`src/rtl/sap_demux_pkg.sv`:
```
// Shared types and constants for the registered bus demultiplexer.
package sap_demux_pkg;

  typedef enum logic {
    SLOT_EMPTY = 1'b0,
    SLOT_FULL  = 1'b1
  } slot_state_e;

  localparam int unsigned DROP_CNT_W = 8;
  localparam logic [DROP_CNT_W-1:0] DROP_CNT_MAX = '1;

  // Increment that sticks at the maximum value instead of wrapping.
  function automatic logic [DROP_CNT_W-1:0] sat_inc(input logic [DROP_CNT_W-1:0] v);
    return (v == DROP_CNT_MAX) ? v : v + DROP_CNT_W'(1);
  endfunction

endpackage

```
`src/rtl/demux_slot.sv`:
```
// One output channel: a single-entry holding register with a valid/ready handshake.
module demux_slot
  import sap_demux_pkg::*;
#(
  parameter int unsigned WIDTH = 8
) (
  input  logic             clk,
  input  logic             rst_n,
  input  logic             load,
  input  logic [WIDTH-1:0] d,
  output logic [WIDTH-1:0] q,
  output logic             valid,
  input  logic             ready,
  output logic             free
);

  slot_state_e      state_q, state_d;
  logic [WIDTH-1:0] data_q, data_d;

  // Slot state and held word; data survives consumption so the output never floats.
  always_ff @(posedge clk or negedge rst_n) begin
    if (!rst_n) begin
      state_q <= SLOT_EMPTY;
      data_q  <= '0;
    end else begin
      state_q <= state_d;
      data_q  <= data_d;
    end
  end

  // Next state: a load always wins; a FULL slot only drains when not refilled.
  always_comb begin
    state_d = state_q;
    data_d  = data_q;
    case (state_q)
      SLOT_EMPTY: begin
        if (load) begin
          state_d = SLOT_FULL;
          data_d  = d;
        end
      end
      SLOT_FULL: begin
        if (load) begin
          data_d = d;
        end else if (ready) begin
          state_d = SLOT_EMPTY;
        end
      end
    endcase
  end

  assign q     = data_q;
  assign valid = (state_q == SLOT_FULL);
  // Ready passes straight through so a draining slot can refill in the same cycle.
  assign free  = (state_q == SLOT_EMPTY) || ready;

endmodule

```
`src/rtl/bus_demux_reg.sv`:
```
// Registered 1-to-N bus demultiplexer with per-channel back-pressure and broadcast.
module bus_demux_reg
  import sap_demux_pkg::*;
#(
  parameter int unsigned WIDTH    = 8,
  parameter int unsigned CHANNELS = 16,
  parameter int unsigned SEL_W    = $clog2(CHANNELS)
) (
  input  logic                      clk,
  input  logic                      rst_n,
  input  logic [WIDTH-1:0]          in_data,
  input  logic [SEL_W-1:0]          in_sel,
  input  logic                      in_bcast,
  input  logic                      in_valid,
  output logic                      in_ready,
  output logic [CHANNELS*WIDTH-1:0] out_data,
  output logic [CHANNELS-1:0]       out_valid,
  input  logic [CHANNELS-1:0]       out_ready,
  output logic [DROP_CNT_W-1:0]     drop_cnt,
  input  logic                      drop_clr
);

  logic [CHANNELS-1:0]   sel_hit;
  logic [CHANNELS-1:0]   slot_free;
  logic [CHANNELS-1:0]   slot_load;
  logic                  sel_illegal;
  logic                  accept;
  logic                  drop_inc;
  logic [DROP_CNT_W-1:0] drop_cnt_q, drop_cnt_d;

  // One-hot decode of the unicast select.
  always_comb begin
    sel_hit = '0;
    for (int unsigned k = 0; k < CHANNELS; k++) begin
      sel_hit[k] = (32'(in_sel) == k);
    end
  end

  assign sel_illegal = !in_bcast && (32'(in_sel) >= CHANNELS);

  // Broadcast needs every slot free; an illegal select is always taken and discarded.
  always_comb begin
    in_ready = 1'b0;
    if (in_bcast) begin
      in_ready = &slot_free;
    end else if (sel_illegal) begin
      in_ready = 1'b1;
    end else begin
      in_ready = |(sel_hit & slot_free);
    end
  end

  assign accept    = in_valid && in_ready;
  assign drop_inc  = accept && sel_illegal;
  assign slot_load = !accept ? '0 : (in_bcast ? '1 : sel_hit);

  for (genvar k = 0; k < CHANNELS; k++) begin : g_slot
    demux_slot #(
      .WIDTH (WIDTH)
    ) u_slot (
      .clk   (clk),
      .rst_n (rst_n),
      .load  (slot_load[k]),
      .d     (in_data),
      .q     (out_data[k*WIDTH +: WIDTH]),
      .valid (out_valid[k]),
      .ready (out_ready[k]),
      .free  (slot_free[k])
    );
  end

  // Drop counter next value: clear beats increment, increment saturates.
  always_comb begin
    drop_cnt_d = drop_cnt_q;
    if (drop_clr) begin
      drop_cnt_d = '0;
    end else if (drop_inc) begin
      drop_cnt_d = sat_inc(drop_cnt_q);
    end
  end

  // Drop counter register.
  always_ff @(posedge clk or negedge rst_n) begin
    if (!rst_n) begin
      drop_cnt_q <= '0;
    end else begin
      drop_cnt_q <= drop_cnt_d;
    end
  end

  assign drop_cnt = drop_cnt_q;

endmodule

```
`config.mk`:
```
export PLATFORM = ihp-sg13g2
export DESIGN_NAME = bus_demux_reg
export DESIGN_NICKNAME = d
export VERILOG_FILES = /design/src/rtl/sap_demux_pkg.sv /design/src/rtl/demux_slot.sv /design/src/rtl/bus_demux_reg.sv
export SDC_FILE = /design/constraint.sdc
export NUM_CORES = 1
export LEC_CHECK = 0
export BUFFER_PORTS_ARGS = -buffer_cell sg13g2_buf_2
export CAP_MARGIN = 20
export CORE_AREA = 20 20 245 248
export DETAILED_ROUTE_END_ITERATION = 16
export DIE_AREA = 0 0 265 268
export RECOVER_POWER = 25
export SLEW_MARGIN = 15
export SYNTH_ARGS = -nofsm -noshare
export SYNTH_HDL_FRONTEND = slang
export SYNTH_SLANG_ARGS = --single-unit
```
`constraint.sdc`:
```
create_clock -name clk -period 1.35 [get_ports clk]
set_input_delay 0.135 -clock clk [delete_from_list [all_inputs] [get_ports clk]]
set_output_delay 0.135 -clock clk [all_outputs]
set_load 0.05 [all_outputs]
```
# Word-level counts from Yosys, hierarchy flattened
# Index checks and enable logic that the tools add are counted.
word_totals:
  memories: 0
  regBits: 152
  ram_bits: 0
  inputBits: 33
  out_inout_bits: 153
  mem_bits_ro: 0
  latch_bits: 0
classes:
  order_cmp: 0
  mux: 84
  n_reduce_logical: 20
  add_sub_neg: 0
  div_mod_pow: 0
  eq_ne: 15
  n_bitwise: 17
  shift: 0
  multipliers: 0
ops:
  columns: ["op", "n"]
  rows:
  - ["two-way mux 8 bit", 17]
  - ["two-way mux 1 bit", 49]
  - ["== test 4 bit, second input constant", 8]
  - ["two-way mux 16 bit", 2]
  - ["case mux 1 bit (2 select lines)", 16]
  - ["AND 16 bit", 1]
  - ["== test 4 x 3 -> 1 bit, second input constant", 4]
  - ["logical OR 1 bit", 16]
  - ["NOT 1 bit", 16]
  - ["AND reduction 16 bit", 1]
  - ["OR reduction 16 bit", 1]
  - ["== test 4 x 2 -> 1 bit, second input constant", 2]
  - ["== test 4 x 1 -> 1 bit, second input constant", 1]
  - ["zero test 4 bit", 1]
  - ["logical AND 1 bit", 1]

# Depth between registers and ports, before layout
# Gate-level depths: netlist (run 1).
depth:
  depth_word: 9
  depth_mapped: 10
  mapped_depth_nobuf: 7

# Modules after synthesis
# From an unflattened synthesis (run 1), not the netlist that was laid out.
hier_totals:
  hier_cells: 438
  hier_area_um2: 11555.8
modules_own_cells:
  columns: ["mod", "cells_each", "area_each_um2", "n_inst"]
  rows:
  - ["demux_slot", 20, 649.6, 16]
  - ["bus_demux_reg", 118, 1162.9, 1]

# Worst setup path before layout (run 1)
# OpenSTA, ideal clock, no wires.
synth_timing:
  path_kind: "register to register"
  startpoint: "reg g_slot[1].u_slot.state_q"
  endpoint: "reg g_slot[10].u_slot.data_q[0]"
  t_arrival_ns: 1.298
  path_slack_ns: -0.072
  path_stages_with_launch: 10
  path_buffers: 2
  synth_period_minus_slack_ns: 1.422
  path_cell_list: "dfrbpq_1 nor2b_2 nor2_1 nand3_1 nor4_2 buf_8 o21ai_1 nor2_2 buf_8 mux2_2"
synth_between:
  elab_chain_len: 7
synth_lines:
  columns: ["element", "line_no", "text"]
  rows:
  - ["start, declared", "demux_slot.sv:17", "slot_state_e state_q, state_d;"]
  - ["start signal, assigned", "demux_slot.sv:26", "state_q <= state_d;"]
  - ["NOT 1 bit *", null, null]
  - ["logical OR 1 bit *", "demux_slot.sv:55", "assign free = (state_q == SLOT_EMPTY) || ready;"]
  - ["AND 16 bit", "bus_demux_reg.sv:49", "in_ready = |(sel_hit & slot_free);"]
  - ["OR reduction 16 bit", "bus_demux_reg.sv:49", null]
  - ["two-way mux 1 bit *", "bus_demux_reg.sv:44", "if (in_bcast) begin"]
  - ["logical AND 1 bit *", "bus_demux_reg.sv:53", "assign accept = in_valid && in_ready;"]
  - ["two-way mux 16 bit *", "bus_demux_reg.sv:55", "assign slot_load = !accept ? '0 : (in_bcast ? '1 : sel_hit);"]
  - ["end signal, assigned", "demux_slot.sv:27", "data_q <= data_d;"]
  - ["end, declared", "demux_slot.sv:18", "logic [WIDTH-1:0] data_q, data_d;"]
# Every way passes the cells marked *; elsewhere a longest branch is shown, timed or not.
# A chain may end at the register's enable or synchronous reset.

# Final worst setup path (run 1)
layout_timing:
  startpoint: "reg g_slot[10].u_slot.state_q"
  endpoint: "out in_ready"
layout_between:
  elab_chain_len: 5
layout_lines:
  columns: ["element", "line_no", "text"]
  rows:
  - ["start, declared", "demux_slot.sv:17", null]
  - ["start signal, assigned", "demux_slot.sv:26", null]
  - ["NOT 1 bit *", null, null]
  - ["logical OR 1 bit *", "demux_slot.sv:55", null]
  - ["AND 16 bit", "bus_demux_reg.sv:49", null]
  - ["OR reduction 16 bit", "bus_demux_reg.sv:49", null]
  - ["two-way mux 1 bit *", "bus_demux_reg.sv:44", null]
  - ["end, declared", "bus_demux_reg.sv:15", "output logic in_ready,"]
# Marked as above.

==> reports/results.ini, run 1 <==
[run_status]
status=finished, violations left
violations=fanout limit, setup timing

[placed_design]
dp_hpwl_um=23300
gpl.final_weighted_congestion=0.532
port_buffers=176
dp_slack_ps=-294

[sta]
hold_violations=0
fin_setup_tns_ps=-29850
finalCriticalPeriod_ps=1680
drv_slew=0
drv_fanout=1
fin_crit_sh_pct=124
setup_viol=144
rsz0062_at_grt=true
final.setup.worst_slack_ps=-327
max_freq_ghz=0.596
finClkSkew_ps=16.3
relSlewSlack_pct=87.6
tightest_slew_ps=311

[floorplanning]
fp.dieH_um=268
coreArea_um2=50100
io_pins=186
initial_core_util_pct=22.9
fp.dieW_um=265
num_rows=59
dieArea_um2=71000
nWellTaps=0

[power]
ir_drop_mv=9.04
switching_share_pct=32.9
power.leakage_nw=2280
seq_power_share_pct=41.2
power_switching_mw=7.49
clkPwrFrac_pct=22.7
share_comb_of_total_power_pct=36.1
p_int_mw=15.3
pwr_density_cell_nw_per_um2=1450

[setup_path]
worstSetupEndpointType=output port
critical_path_class=reg -> out
start_kind=flip-flop
worstPathRequired_ps=1220
arrival_ps=1540
worstPathMaxFanout=3

[global_route]
grt_usage_pct=5.52
gr-total-overflow=0
grt_first_pass_wirelength_um=42600
antenna_found_initial=0
grt_pass1_vias=5056
grt_max_degree=17

[synth]
synthTopCellsByArea=dfrbpq_1, mux2_1, mux2_2
syn_avg_cell_area_um2=24.3
ys_ff_latch=144
synth_largest_area_cell=dfrbpq_1
yosysSeqAreaShare_pct=61.6
yosysWarnings=1
synth_cell_type_count=29
synthesis.instances=471
synth_top_area_share_pct=61.6
syn_area_um2=11500

[clocking]
path_clk_slew_ps=30
cts_max_path_buffers=3
numCtsBuffers=49
cts_tree=done
cts_max_level=5
cts_sinks=144
clk_latency_ps=380
clock-root-buffer=buf_8

[route]
firstDrtPassIters=4
drtAntennaViolNets=0
drcViolationCount=0
avgViaCountPerCell=5.49
routedWlPerCell_um=36.0
vias=4576
wirelength_um=30000
drt_iter0_markers=179

[layout]
areaGrowthSynthToFinish_pct=37.4
antenna-diode-count=0
final_layout_size_suffix_gt1_share_pct=38.2
fin_nets=852

[hold_path]
hp-class=in -> reg

[job]
drv_cap=0

## placed cells by master, fill, tap and decap left out
cell type	Yosys	routed
buf_2	9	190
a221oi_1	1	1
tielo	1	8
nor4_2	1	1
buf_4	11	1
a22oi_1	4	4
dfrbpq_1	144	142
or2_2	1	1
nand2b_1	14	14
nand2_1	6	6
nor3_2	0	1
inv_1	1	17
buf_8	12	56
or3_1	1	1
and2_1	1	1
buf_1	32	138
or2_1	5	5
mux2_1	107	107
nand2b_2	3	3
nor3_1	7	6
a21oi_1	1	1
nor2b_1	7	6
dlygate4sd3_1	0	4
nand3_1	4	4
nand4_1	4	4
buf_16	0	17
o21ai_1	29	29
dfrbpq_2	0	2
mux2_2	23	23
nor2_1	26	17
nor2b_2	3	4
nor2_2	10	19
## cell type report
cell class / instances / area, um^2
fill: 3222 / 34400
multi-input combinational: 258 / 3630
inverter: 1 / 5.44
timing repair buffer: 357 / 3390
clock inverter: 16 / 87.1
clock buffer: 49 / 1500
tie: 8 / 58.1
sequential: 144 / 7060
## critical path, cell delays in order, from the launching register on
cell	delay, ps
dfrbpq_2	190
nand2b_1	80
a22oi_1	110
nand2b_1	110
nand4_1	120
a221oi_1	210
buf_2	140
buf_8	80
nor2_2	30
buf_8	90
## state kept, by name (all words and copies together), names as in the netlist
name,cells
g_slot.u_slot.q,128
g_slot.u_slot.valid,16
## routing by layer
layer	vias up	part of all wire (%)	global-route usage, %	wire [um]
Metal4	0	1.2	0	367
Metal3	57	48	9.78	14500
Metal1	2413	-	-	-
Metal5	-	0	0	0
Metal2	2106	51	12.5	15200
## cell usage after synthesis
master,n
nand4_1,4
nor2_2,10
a221oi_1,1
buf_4,11
mux2_2,23
nor3_1,7
nor4_2,1
nand2b_1,14
o21ai_1,29
nand3_1,4
or2_1,5
buf_2,9
or2_2,1
mux2_1,107
and2_1,1
buf_1,32
a21oi_1,1
nor2_1,26
or3_1,1
nor2b_1,7
nand2_1,6
nor2b_2,3
inv_1,1
a22oi_1,4
tielo,1
buf_8,12
dlygate4sd2_1,3
nand2b_2,3
dfrbpq_1,144
## per-stage QoR
| step | power, mW | cell area (um^2) | cells | util (%) | hold slack (ps) |
|---|---|---|---|---|---|
| 2_1_floorplan | 14.8 | 11500 | 478 | - | 232 |
| 3_3_place_gp | 17.4 | 13600 | 727 | 27.2 | 308 |
| 3_5_place_dp | 17.4 | 13600 | 727 | 27.2 | 309 |
| 4_1_cts | 22.9 | 15700 | 824 | 31.3 | 30.9 |
| 5_1_grt | 23.7 | 15700 | 833 | 31.4 | 30.2 |
| 6_report | 22.8 | 15700 | 833 | 31.4 | 48.3 |
## repair_timing
action	CTS	global route
setup buffers	33	10
hold buffers	4	0
gates resized for setup	14	17
pin swaps	16	15
endpoints found under the setup margin	145	145
hold endpoints to repair	4	0
## power groups by stage
stage	combinational (mW)	clock [mW]	sequential [mW]
after CTS	8.25	5.22	9.43
after detailed placement	8.01	0	9.43
after floorplan	2.50	0	12.3
after global placement	7.93	0	9.45
final	8.22	5.17	9.39
after global routing	8.63	5.45	9.57
## cell families after synthesis
kind of cell / after synthesis / share of synthesized area, %
AO/OA/AOI/OAI: 35 / 2.88
buffers and inverters: 68 / 7.03
flip-flops: 144 / 61.6
multiplexers: 130 / 21.0
other: 1 / 0.0634
AND/OR/NAND/NOR: 93 / 7.48
## path summary, 6_finish.rpt
path                                              startpoint                                  to  slack [ps]  cells past startpoint
max                        g_slot[10].u_slot.valid$_DFF_PN0_                            in_ready        -330                      9
min                                            out_ready[15]   g_slot[15].u_slot.valid$_DFF_PN0_          50                      4
max reg2reg                 g_slot[5].u_slot.valid$_DFF_PN0_  g_slot[13].u_slot.q[5]$_DFFE_PN0P_        -260                     12
min reg2reg                g_slot[6].u_slot.q[6]$_DFFE_PN0P_   g_slot[6].u_slot.q[6]$_DFFE_PN0P_         310                      1
max in group asynchronous                              rst_n  g_slot[12].u_slot.q[1]$_DFFE_PN0P_         510                      4
min in group asynchronous                              rst_n   g_slot[8].u_slot.q[5]$_DFFE_PN0P_         370                      2
Note: power is estimated with default switching activity, not from simulation.
==> run 2, diff against run 1 <==
--- a/constraint.sdc
+++ b/constraint.sdc
@@ -3,2 +3,2 @@
 set_output_delay 0.135 -clock clk [all_outputs]
-set_load 0.05 [all_outputs]
+set_load 0.02 [all_outputs]
==> reports/results.ini, run 2 (same netlist as run 1, synthesis figures left out) <==
[run_status]
status=finished, violations left
violations=fanout limit, setup timing

[sta]
rsz0062_at_grt=true
relSlewSlack_pct=85.6  ; -1.9 points
finalCriticalPeriod_ps=1660  ; -22.0 ps
setup_viol=146  ; +1.4%
drv_slew=0  ; unchanged
final.setup.worst_slack_ps=-305  ; +22.0 ps
tightest_slew_ps=360  ; +48.7 ps
fin_crit_sh_pct=123  ; -1.6 points
finClkSkew_ps=7.31  ; -9.02 ps
hold_violations=0  ; unchanged
max_freq_ghz=0.604  ; +1.3%
drv_fanout=1  ; unchanged
holdWs_ps=27.7  ; -20.5 ps

[layout]
fillers=3188  ; -1.1%
final_cell_mix=buf_2, buf_1, dfrbpq_1
largest_reg_flops=128  ; unchanged
final_common_cell=buf_2
areaGrowthSynthToFinish_pct=40.1
fin_nets=870  ; +2.1%
regArea_um2=7060  ; about the same
antenna-diode-count=0  ; unchanged
multi_input_area_um2=3620  ; -0.35%
final_layout_size_suffix_gt1_share_pct=37.4  ; -0.81 points

[clocking]
clk_latency_ps=370  ; about the same
cts_max_path_buffers=3  ; unchanged
cts_sinks=144  ; unchanged
clock-root-buffer=buf_8
numCtsBuffers=49  ; unchanged
cts_max_level=5  ; unchanged
cts_tree=done
path_clk_slew_ps=30  ; about the same

[route]
routedWlPerCell_um=35.8  ; -0.54%
wl_metal2_um=14800  ; -2.4%
wl_metal3_um=15100  ; +4.4%
routed.top_layer=Metal4
avgViaCountPerCell=5.56  ; +1.2%
vias=4730  ; +3.4%
wl_metal4_um=581  ; +58%
firstDrtPassIters=4  ; unchanged
drcViolationCount=0  ; unchanged
drt_iter0_markers=251  ; +40%
wirelength_um=30500  ; +1.6%
drtAntennaViolNets=0  ; unchanged

[setup_path]
arrival_ps=1900  ; +360 ps
r2r-start=g_slot[12].u_slot.valid$_DFF_PN0_
start_kind=flip-flop
path_common_cell=buf_16
crit_buf_inv=5  ; +2
worstPathMaxFanout=8  ; +5
critical_path_class=reg -> reg
worstPathRequired_ps=1590  ; +370 ps
slowest_delay_ps=220  ; about the same
worstSetupEndpointType=flip-flop
path_delay_family=simple AND/OR/NAND/NOR gates
cp_cell_sequence=nand2b_1, buf_2, buf_1, nand4_1, or2_1, nor4_2, buf_8, buf_16, o21ai_1, nor2_2, buf_16, mux2_2
cp_slowest_cell=nor4_2
crit_path_start=g_slot[12].u_slot.valid$_DFF_PN0_

[floorplanning]
coreArea_um2=50100  ; unchanged
fp.dieH_um=268  ; unchanged
initial_core_util_pct=22.9  ; unchanged
fp.dieW_um=265  ; unchanged
num_rows=59  ; unchanged
io_pins=186  ; unchanged
nWellTaps=0  ; unchanged
dieArea_um2=71000  ; unchanged

[placed_design]
dp_hpwl_um=23000  ; -0.94%
dp_slack_ps=-300  ; -6.35 ps
gpl.final_weighted_congestion=0.539  ; +1.3%
port_buffers=176  ; unchanged

[power]
power.leakage_nw=2270  ; -0.31%
pwr_density_cell_nw_per_um2=1290  ; -11%
ir_drop_mv=10.5  ; +16%

[global_route]
gr-total-overflow=0  ; unchanged
grt_first_pass_wirelength_um=42800  ; +0.58%
grt_pass1_vias=5138  ; +1.6%
antenna_found_initial=0  ; unchanged
grt_max_degree=17  ; unchanged
grt_usage_pct=5.52  ; about the same

[job]
drv_cap=0  ; unchanged

[hold_path]
worstHoldStart=in_data[3]
hp-class=in -> reg

[run 2: cell count changes in the layout (fill, tap and decap cells not counted), moves of 2 or more]
cell	previous run	this run
nor2_1	17	19
buf_2	190	188
nor2_2	19	17
buf_16	17	22
buf_1	138	152
[run 2: routing by layer]
metal / up-vias / GRT usage, %
Metal1: 2440 / -
Metal2: 2206 / 12.1
Metal3: 84 / 10.1
Metal4: 0 / 0.0781
Metal5: - / 0
[run 2: stage by stage]
| stage | setup TNS (ps) | util [%] | power (mW) | cells | instance area, um^2 |
|---|---|---|---|---|---|
| 6_report | -35700 | 32.0 | 20.7 | 851 | 16000 |
| 5_1_grt | -50580 | 32.0 | 21.5 | 851 | 16000 |
| 4_1_cts | -30770 | 31.5 | 20.6 | 830 | 15800 |
| 3_5_place_dp | -35040 | 27.5 | 15.2 | 728 | 13800 |
| 3_3_place_gp | -31020 | 27.5 | 15.2 | 728 | 13800 |
| 2_1_floorplan | -2700 | - | 12.6 | 478 | 11500 |
[run 2: power breakdown]
part | internal [mW] | switching (mW) | total, mW
Sequential | 8.63 | 0.791 | 9.42
Clock | 3.55 | 1.64 | 5.18
Combinational | 3.17 | 2.89 | 6.06
Total | 15.3 | 5.31 | 20.7
[run 2: timing repair]
item,in CTS,in global routing
setup buffers,33,33
hold endpoints to repair,4,0
hold buffers,4,0
gates resized for setup,17,19
endpoints found under the setup margin,145,145
pin swaps,15,28
[run 2: area by class of cell]
type	count	area share [%]
multi-input cells	258	22.5
repair buffers	375	23.2
clock inverters	16	0.543
clock buffers	49	9.37
flip-flops and latches	144	44.0
inverters	1	0.0339
tie cells	8	0.362
[run 2: worst reg2reg max path, stage by stage, from the launching register on]
cell and delay (ps):
dfrbpq_1 170, nand2b_1 50, buf_2 80, buf_1 70, nand4_1 80, or2_1 150
nor4_2 220, buf_8 150, buf_16 80, o21ai_1 80, nor2_2 120, buf_16 110
mux2_2 170
[run 2: path summary, 6_finish.rpt]
| path | slack (ps) | to | cells past startpoint |
|---|---|---|---|
| setup / recovery | -310 | g_slot[14].u_slot.q[4]$_DFFE_PN0P_ | 12 |
| hold / removal | 30 | g_slot[6].u_slot.q[3]$_DFFE_PN0P_ | 2 |
| setup reg to reg | -310 | g_slot[14].u_slot.q[4]$_DFFE_PN0P_ | 12 |
| hold reg to reg | 310 | g_slot[12].u_slot.q[0]$_DFFE_PN0P_ | 1 |
| max in group asynchronous | 550 | g_slot[4].u_slot.q[3]$_DFFE_PN0P_ | 3 |
| min in group asynchronous | 260 | g_slot[4].u_slot.q[4]$_DFFE_PN0P_ | 1 |
==> run 3, diff against run 2 <==
--- a/config.mk
+++ b/config.mk
@@ -9,5 +9,6 @@
 export CAP_MARGIN = 20
-export CORE_AREA = 20 20 245 248
+export CORE_AREA = 20 20 181 184
 export DETAILED_ROUTE_END_ITERATION = 16
-export DIE_AREA = 0 0 265 268
+export DIE_AREA = 0 0 201 204
+export PLACE_DENSITY = 0.73
 export RECOVER_POWER = 25
--- a/constraint.sdc
+++ b/constraint.sdc
@@ -3,2 +3,2 @@
 set_output_delay 0.135 -clock clk [all_outputs]
-set_load 0.02 [all_outputs]
+set_load 0.01 [all_outputs]
==> reports/results.ini, run 3 (same netlist as run 1, synthesis figures left out) <==
[global_route]
gr-total-overflow=0  ; unchanged
grt_usage_pct=8.66  ; +3.1 points
grt_max_degree=17  ; unchanged
antenna_found_initial=0  ; unchanged
grt_pass1_vias=5035  ; -2.0%
grt_first_pass_wirelength_um=39300  ; -8.1%

[floorplanning]
nWellTaps=0  ; unchanged
io_pins=186  ; unchanged
fp.dieH_um=204  ; -24%
dieArea_um2=41000  ; -42%
num_rows=42  ; -29%
initial_core_util_pct=44.9  ; +22 points
fp.dieW_um=201  ; -24%
coreArea_um2=25500  ; -49%

[sta]
final.setup.worst_slack_ps=-407  ; -102 ps
relSlewSlack_pct=89.2  ; +3.6 points
hold_violations=0  ; unchanged
finClkSkew_ps=31.1  ; +23.7 ps
holdWs_ps=66.2  ; +38.5 ps
fin_setup_tns_ps=-37270  ; -1580 ps
finalCriticalPeriod_ps=1760  ; +102 ps
rsz0062_at_grt=true
tightest_slew_ps=271  ; -89.1 ps
max_freq_ghz=0.569  ; -5.8%
drv_fanout=1  ; unchanged
fin_crit_sh_pct=130  ; +7.6 points
setup_viol=145  ; -0.68%
drv_slew=0  ; unchanged

[setup_path]
worstSetupEndpointType=flip-flop
critical_path_class=reg -> reg
worstPathRequired_ps=1610  ; +20 ps
start_kind=flip-flop
worstPathMaxFanout=8  ; unchanged
slowest_delay_ps=180  ; -40 ps
arrival_ps=2020  ; +120 ps
cp_slowest_cell=dfrbpq_1
cp_cell_sequence=nand2b_1, buf_1, mux2_1, nand3_1, nand4_1, a221oi_1, buf_2, buf_8, buf_16, buf_1, buf_8, buf_16, buf_1, nor2_2, buf_8, mux2_1

[placed_design]
gpl.final_weighted_congestion=0.540  ; +0.32%
port_buffers=176  ; unchanged
dp_slack_ps=-468  ; -167 ps
dpl_cell_area_um2=13600  ; -0.90%
dp_hpwl_um=20600  ; -11%

[power]
pwr_density_cell_nw_per_um2=1240  ; -4.0%
power.leakage_nw=757  ; -67%
ir_drop_mv=8.72  ; -17%

[layout]
final_layout_size_suffix_gt1_share_pct=39.1  ; +1.7 points
largest_reg_flops=128  ; unchanged
areaGrowthSynthToFinish_pct=39.2
antenna-diode-count=0  ; unchanged
final_cell_mix=buf_2, dfrbpq_1, buf_1
final_common_cell=buf_2
fin_nets=856  ; -1.6%
final_core_util_pct=62.4  ; +30 points
final_cell_area_um2=15900  ; -0.67%

[route]
wirelength_um=27200  ; -11%
firstDrtPassIters=4  ; unchanged
avgViaCountPerCell=5.59  ; +0.49%
drtAntennaViolNets=0  ; unchanged
routedWlPerCell_um=32.5  ; -9.2%
drcViolationCount=0  ; unchanged
drt_iter0_markers=180  ; -28%
vias=4675  ; -1.2%

[clocking]
cts_max_level=5  ; unchanged
cts_max_path_buffers=3  ; unchanged
clk_latency_ps=380  ; about the same
cts_sinks=144  ; unchanged
path_clk_slew_ps=30  ; about the same
cts_tree=done
clock-root-buffer=buf_8
numCtsBuffers=49  ; unchanged

[hold_path]
hp-class=in -> reg

[job]
drv_cap=0  ; unchanged

[run_status]
status=finished, violations left
violations=fanout limit, setup timing

==> run 3: area by class of cell <==
cell class	instances	area [um^2]
flip-flops and latches	144	7060
tie cells	8	58.1
clock buffers	49	1500
clock inverters	16	87.1
inverters	1	5.44
repair buffers	361	3610
fillers	1197	9590
multi-input cells	258	3620
==> run 3: path summary, 6_finish.rpt <==
check                                                endpoint  cells after the start                              start  slack [ps]
max reg2reg                 g_slot[7].u_slot.q[3]$_DFFE_PN0P_                     16   g_slot[9].u_slot.valid$_DFF_PN0_        -410
min in group asynchronous   g_slot[8].u_slot.q[6]$_DFFE_PN0P_                      1                              rst_n         160
min                          g_slot[5].u_slot.valid$_DFF_PN0_                      4                       out_ready[5]          70
max in group asynchronous  g_slot[13].u_slot.q[1]$_DFFE_PN0P_                      4                              rst_n         490
min reg2reg                 g_slot[2].u_slot.q[0]$_DFFE_PN0P_                      1  g_slot[2].u_slot.q[0]$_DFFE_PN0P_         310
max                         g_slot[7].u_slot.q[3]$_DFFE_PN0P_                     16   g_slot[9].u_slot.valid$_DFF_PN0_        -410
==> run 3: power breakdown <==
part / switching, mW / internal, mW
Clock: 1.55 / 3.55
Sequential: 0.790 / 8.63
Combinational: 2.12 / 3.08
==> run 3: worst max-delay path: cells and delay by family, from the launching register on <==
kind / cells / cell delay (ps)
compound gates: 1 / 180
simple gates: 4 / 280
mux: 2 / 270
buf+inv: 9 / 760
flops: 1 / 180
==> run 3: stage by stage <==
stage | std cells | power, mW
6_report | 837 | 19.7
5_1_grt | 837 | 20.6
4_1_cts | 819 | 19.7
3_5_place_dp | 727 | 14.4
3_3_place_gp | 726 | 14.2
2_1_floorplan | 478 | 11.8
==> run 3: repair_timing <==
item | in CTS | in global routing
gates resized for setup | 23 | 25
pin swaps | 18 | 28
hold buffers | 5 | 2
setup endpoints to repair | 144 | 145
setup buffers | 23 | 28
endpoints found under the hold margin | 6 | 8
==> run 3: metal layers <==
layer | track usage [%] | wire length [um] | vias to the layer above
Metal1 | - | - | 2409
Metal2 | 20.6 | 14200 | 2191
Metal3 | 14.5 | 12500 | 75
Metal4 | 0.0744 | 516 | 0
Metal5 | 0 | 0 | -
